$ cat config.mk
export PLATFORM = ihp-sg13g2
export DESIGN_NAME = reg_file_sb
export DESIGN_NICKNAME = d
export VERILOG_FILES = /design/src/rtl/reg_file_sb_pkg.sv /design/src/rtl/reg_scoreboard.sv /design/src/rtl/reg_file_sb.sv
export SDC_FILE = /design/constraint.sdc
export NUM_CORES = 2
export LEC_CHECK = 0
export BUFFER_PORTS_ARGS = -buffer_cell sg13g2_buf_2
export CORE_MARGIN = 20
export CORE_UTILIZATION = 35
export DETAILED_ROUTE_END_ITERATION = 8
export PLACE_DENSITY_LB_ADDON = 0.15
export RECOVER_POWER = 100
export SETUP_SLACK_MARGIN = 0.02
export SLEW_MARGIN = 5
export SYNTH_ARGS = -nofsm -noshare
export SYNTH_HDL_FRONTEND = slang
export SYNTH_HIERARCHICAL = 1
export SYNTH_SLANG_ARGS = --single-unit
$ cat constraint.sdc
create_clock -name clk -period 1.7 [get_ports clk]
set_input_delay 0.255 -clock clk [delete_from_list [all_inputs] [get_ports clk]]
set_output_delay 0.255 -clock clk [all_outputs]
set_load 0.01 [all_outputs]
$ cat src/rtl/reg_file_sb_pkg.sv
// Shared processor constants: architectural register indices used by the
// register file and its scoreboard.
package reg_file_sb_pkg;

   localparam int unsigned ZERO = 0;
   localparam int unsigned V0   = 2;
   localparam int unsigned A0   = 4;
   localparam int unsigned RA   = 31;

endpackage

$ cat src/rtl/reg_scoreboard.sv
// Pending-write scoreboard: one busy bit per register, set on issue, cleared
// on writeback, plus combinational read-hazard and next-cycle read-busy terms.
module reg_scoreboard
   import reg_file_sb_pkg::*;
#(
   parameter int ADDR_W = 5,
   parameter int NUM_RD = 2
) (
   input  logic                           clk,
   input  logic                           rst_n,
   input  logic                           i_iss_valid,
   input  logic [ADDR_W-1:0]              i_iss_rd,
   input  logic                           i_clr_valid,
   input  logic [ADDR_W-1:0]              i_clr_idx,
   input  logic [NUM_RD-1:0][ADDR_W-1:0]  i_rd_addr,
   output logic [(2**ADDR_W)-1:0]         o_busy_vec,
   output logic                           o_hazard,
   output logic [NUM_RD-1:0]              o_rd_busy_nxt
);

   localparam int NUM_REGS = 2**ADDR_W;

   logic [NUM_REGS-1:0] r_busy;
   logic [NUM_REGS-1:0] w_set;
   logic [NUM_REGS-1:0] w_clr;
   logic [NUM_REGS-1:0] w_busy_nxt;
   logic [NUM_RD-1:0]   w_haz;

   assign w_set = (i_iss_valid && (i_iss_rd != '0)) ? (NUM_REGS'(1) << i_iss_rd) : '0;
   assign w_clr = i_clr_valid ? (NUM_REGS'(1) << i_clr_idx) : '0;
   // Set is applied after clear so a same-edge reissue keeps the register busy.
   assign w_busy_nxt = ((r_busy & ~w_clr) | w_set) & ~NUM_REGS'(1);

   always_ff @(posedge clk or negedge rst_n) begin
      if (!rst_n) r_busy <= '0;
      else        r_busy <= w_busy_nxt;
   end

   always_comb begin
      w_haz         = '0;
      o_rd_busy_nxt = '0;
      for (int p = 0; p < NUM_RD; p++) begin
         if (i_rd_addr[p] != '0) begin
            if (i_clr_valid && (i_clr_idx == i_rd_addr[p])) begin
               o_rd_busy_nxt[p] = w_set[i_rd_addr[p]];
            end else begin
               w_haz[p]         = r_busy[i_rd_addr[p]];
               o_rd_busy_nxt[p] = r_busy[i_rd_addr[p]];
            end
         end
      end
   end

   assign o_hazard   = |w_haz;
   assign o_busy_vec = r_busy;

endmodule

$ cat src/rtl/reg_file_sb.sv
// Multi-port register file with write-first bypass, link writeback and a
// pending-write scoreboard; register 0 is hardwired to zero.
module reg_file_sb
   import reg_file_sb_pkg::*;
#(
   parameter int DATA_W   = 32,
   parameter int ADDR_W   = 5,
   parameter int NUM_RD   = 2,
   parameter int LINK_REG = RA
) (
   input  logic                       clk,
   input  logic                       rst_n,
   input  logic [NUM_RD*ADDR_W-1:0]   rd_addr,
   output logic [NUM_RD*DATA_W-1:0]   rd_data,
   output logic [NUM_RD-1:0]          rd_busy,
   input  logic                       iss_valid,
   input  logic [ADDR_W-1:0]          iss_rd,
   input  logic                       wb_valid,
   input  logic [ADDR_W-1:0]          wb_rd,
   input  logic                       wb_link,
   input  logic [DATA_W-1:0]          wb_data,
   output logic                       hazard,
   output logic [(2**ADDR_W)-1:0]     busy_vec
);

   localparam int NUM_REGS = 2**ADDR_W;
   localparam logic [ADDR_W-1:0] LINK_IDX = ADDR_W'(LINK_REG);

   if (NUM_RD < 1) begin : g_bad_num_rd
      $error("reg_file_sb: NUM_RD must be at least 1");
   end
   if ((LINK_REG < 0) || (LINK_REG >= NUM_REGS)) begin : g_bad_link
      $error("reg_file_sb: LINK_REG out of register range");
   end

   logic [NUM_RD-1:0][ADDR_W-1:0] w_rd_addr;
   logic [NUM_RD-1:0][DATA_W-1:0] w_rd_val;
   logic [NUM_RD-1:0][DATA_W-1:0] r_rd_data;
   logic [NUM_RD-1:0]             w_rd_busy_nxt;
   logic [NUM_RD-1:0]             r_rd_busy;
   logic [ADDR_W-1:0]             w_wb_idx;
   logic                          w_wr_en;
   logic [DATA_W-1:0]             r_regs [NUM_REGS];

   assign w_rd_addr = rd_addr;
   assign w_wb_idx  = wb_link ? LINK_IDX : wb_rd;
   assign w_wr_en   = wb_valid && (w_wb_idx != '0);

   always_ff @(posedge clk or negedge rst_n) begin
      if (!rst_n) begin
         for (int i = 0; i < NUM_REGS; i++) r_regs[i] <= '0;
      end else if (w_wr_en) begin
         r_regs[w_wb_idx] <= wb_data;
      end
   end

   // Write-first: a same-edge writeback to the addressed register is forwarded.
   always_comb begin
      w_rd_val = '0;
      for (int p = 0; p < NUM_RD; p++) begin
         if (w_rd_addr[p] == '0)                         w_rd_val[p] = '0;
         else if (w_wr_en && (w_wb_idx == w_rd_addr[p])) w_rd_val[p] = wb_data;
         else                                            w_rd_val[p] = r_regs[w_rd_addr[p]];
      end
   end

   always_ff @(posedge clk or negedge rst_n) begin
      if (!rst_n) begin
         r_rd_data <= '0;
         r_rd_busy <= '0;
      end else begin
         r_rd_data <= w_rd_val;
         r_rd_busy <= w_rd_busy_nxt;
      end
   end

   reg_scoreboard #(
      .ADDR_W (ADDR_W),
      .NUM_RD (NUM_RD)
   ) u_sb (
      .clk           (clk),
      .rst_n         (rst_n),
      .i_iss_valid   (iss_valid),
      .i_iss_rd      (iss_rd),
      .i_clr_valid   (wb_valid),
      .i_clr_idx     (w_wb_idx),
      .i_rd_addr     (w_rd_addr),
      .o_busy_vec    (busy_vec),
      .o_hazard      (hazard),
      .o_rd_busy_nxt (w_rd_busy_nxt)
   );

   assign rd_data = r_rd_data;
   assign rd_busy = r_rd_busy;

endmodule

==> results.ini <==
[logic_synthesis]
synth.net_count = 4344
synthCells = 4287
synth_flop_cell = dfrbpq_1
yosysWarnings = 4
synth.avg_cell_area_sq_um = 25.4
synth.most_common_cell = mux2_1
syn_area_sq_um = 109000
synthTopCellsByArea = dfrbpq_1 (49%), mux2_1 (19%), mux4_1 (16%)
synth_common_cells = mux2_1 (1167), dfrbpq_1 (1089), mux4_1 (454)
yosysTopAreaCellShare = 0.490
synth_top_area_cell = dfrbpq_1
ys_seq_area_frac = 0.490
ys_seq_elements = 1089
ys_types = 40

[sta]
setup_viol = 119
finalSetupTns_ns = -6.62
min_period_over_period = 1.08
timing.fmax_mhz = 544
slew_viol_final = 0
drv_fanout = 1
rsz0062_at_grt = true
hold_ws_ns = 0.176
clock_skew_ns = 0.0147
layout_min_cycle_time_ns = 1.84
worstMarginPinSlew_ns = 0.663
fin_ws_ns = -0.138
slew_headroom = 0.736
finalHoldViolations = 0

[status]
outcome = complete, but fails checks
violations = fanout limit, setup timing

[floorplan]
die_h_um = 598
die_area_sq_um = 357000
rows = 146
core_sq_um = 308000
die_w_um = 598
nWellTaps = 0
io_pins = 156
start_util = 0.354

[final_layout]
drive_above_1_share = 0.137
fin_util = 0.406
area_growth_pct = 14.7
final_nets = 5383

[critical_path]
crit_path_start_kind = input port
cp_data_required_time_ns = 2.01
critical_path_arrival_ns = 2.15
end_kind = register
crit_fanout = 8
criticalPathCategory = in2reg

[power_and_ir_drop]
total_power_mw = 75.6
p_per_area_nw_per_um2 = 606
peakVddDrop_mv = 8.94
power_leakage_nw = 12400

[global_route]
grt_pass1_vias = 43600
grt-ovfl-total = 0
grt_max_degree = 17
gr-usage-all-layers = 0.107
antenna_found_initial = 3
grt_pass1_wl_mm = 415

[route]
drt_iter0_markers = 2275
via_count = 40200
avgViaCountPerCell = 7.53
drc_errors = 0
drt-total-wl_mm = 301
wl_per_cell_um = 56.4
dr.pass1.iters = 5
drtAntennaViolNets = 0

[clock_tree]
clkLatencyLatePin_ns = 0.44
cts_sinks = 1089
clkTransAtPathRegs_ns = 0.03
cts_buffers = 186
cts_max_level = 5
clock_path_buffers = 4
clock-root-buffer = buf_16
cts_tree = done

[place]
place_hpwl_mm = 227
routabilityCongestion = 0.474
numPortBuffers = 154

[min_path]
hold_path_class = in2reg

[flow_run]
max-cap-violations = 0

==> per-stage QoR <==
stage | area (sq um) | std cells | setup slack (ns)
after floorplan | 109000 | 4287 | 0.292
after global placement | 118000 | 5088 | -0.250
after detailed placement | 118000 | 5091 | -0.427
after CTS | 127000 | 5326 | -0.150
after global routing | 125000 | 5335 | -0.222
final | 125000 | 5337 | -0.138
==> per-layer routing <==
layer | vias to the layer above | GRT usage | wire length, um
Metal1 | 19500 | - | -
Metal2 | 20000 | 0.246 | 154000
Metal3 | 681 | 0.183 | 142000
Metal4 | 2 | 0.00193 | 5570
Metal5 | - | 0.0000662 | 12
==> report_power, final <==
part	total (mW)	switching (mW)	internal, mW
Combinational	8.75	3.53	5.22
Sequential	41.4	1.93	39.5
Clock	25.4	8.64	16.8
==> flip-flops by register name (all words and copies together) (netlist names) <==
| signal | flops |
|---|---|
| rd_busy | 2 |
| u_sb/o_busy_vec | 31 |
| rd_data | 64 |
| r_regs | 992 |
==> worst paths after layout <==
kind	startpoint	end	slack, ns	cells past startpoint
max in group asynchronous	rst_n	r_regs[499]	0.07	5
max reg2reg	r_regs[853]	rd_data[53]	0.27	7
min reg2reg	r_regs[836]	r_regs[836]	0.29	2
min in group asynchronous	rst_n	r_regs[636]	0.71	2
min	iss_rd[3]	u_sb/o_busy_vec[30]	0.18	3
max	wb_link	r_regs[390]	-0.14	10
==> critical path, cell delays in order <==
cell,delay [ns]
buf_2,0.09
buf_1,0.20
nor2_1,0.09
inv_1,0.06
buf_1,0.18
nand2_1,0.24
nor2b_1,0.12
buf_1,0.48
buf_8,0.24
mux2_1,0.18
==> cell families after synthesis <==
logic type | count (synthesis) | share of synthesized area
DFF | 1089 | 0.490
other | 1 | 0.0000667
and+or+nand+nor | 604 | 0.0476
muxes | 1622 | 0.354
xor gates and xnor gates | 24 | 0.00320
AOI/OAI and AO/OA | 403 | 0.0380
buffers and inverters | 544 | 0.0671
==> repair_timing <==
action	in CTS	in global routing
hold buffers	30	5
endpoints found under the hold margin	123	22
setup buffers	8	4
endpoints found under the setup margin	1	1
pin swaps	4	4
cloned	0	0
resized for setup	21	1
==> cells in the final DEF, fill, tap and decap left out, types with 47 or more instances in the layout <==
master	Yosys	layout
buf_4	123	87
buf_1	153	811
buf_2	79	274
nand2_1	161	162
mux2_1	1167	1167
buf_8	142	115
nand3_1	53	53
dfrbpq_1	1089	1073
nand2b_1	46	47
mux4_1	454	454
nor2_1	142	147
o21ai_1	225	225
a221oi_1	68	68
buf_16	2	223
a21oi_1	59	59
==> area by class of cell <==
class | instances | area [sq um]
Sequential cell | 1089 | 53400
Inverter | 45 | 252
Tie cell | 1 | 7.26
Multi-Input combinational cell | 2653 | 48100
Fill cell | 17800 | 183000
Clock inverter | 1 | 5.44
Clock buffer | 196 | 8890
Timing Repair Buffer | 1350 | 14200
Antenna cell | 2 | 10.9
Power figures use the tool's default switching activity.
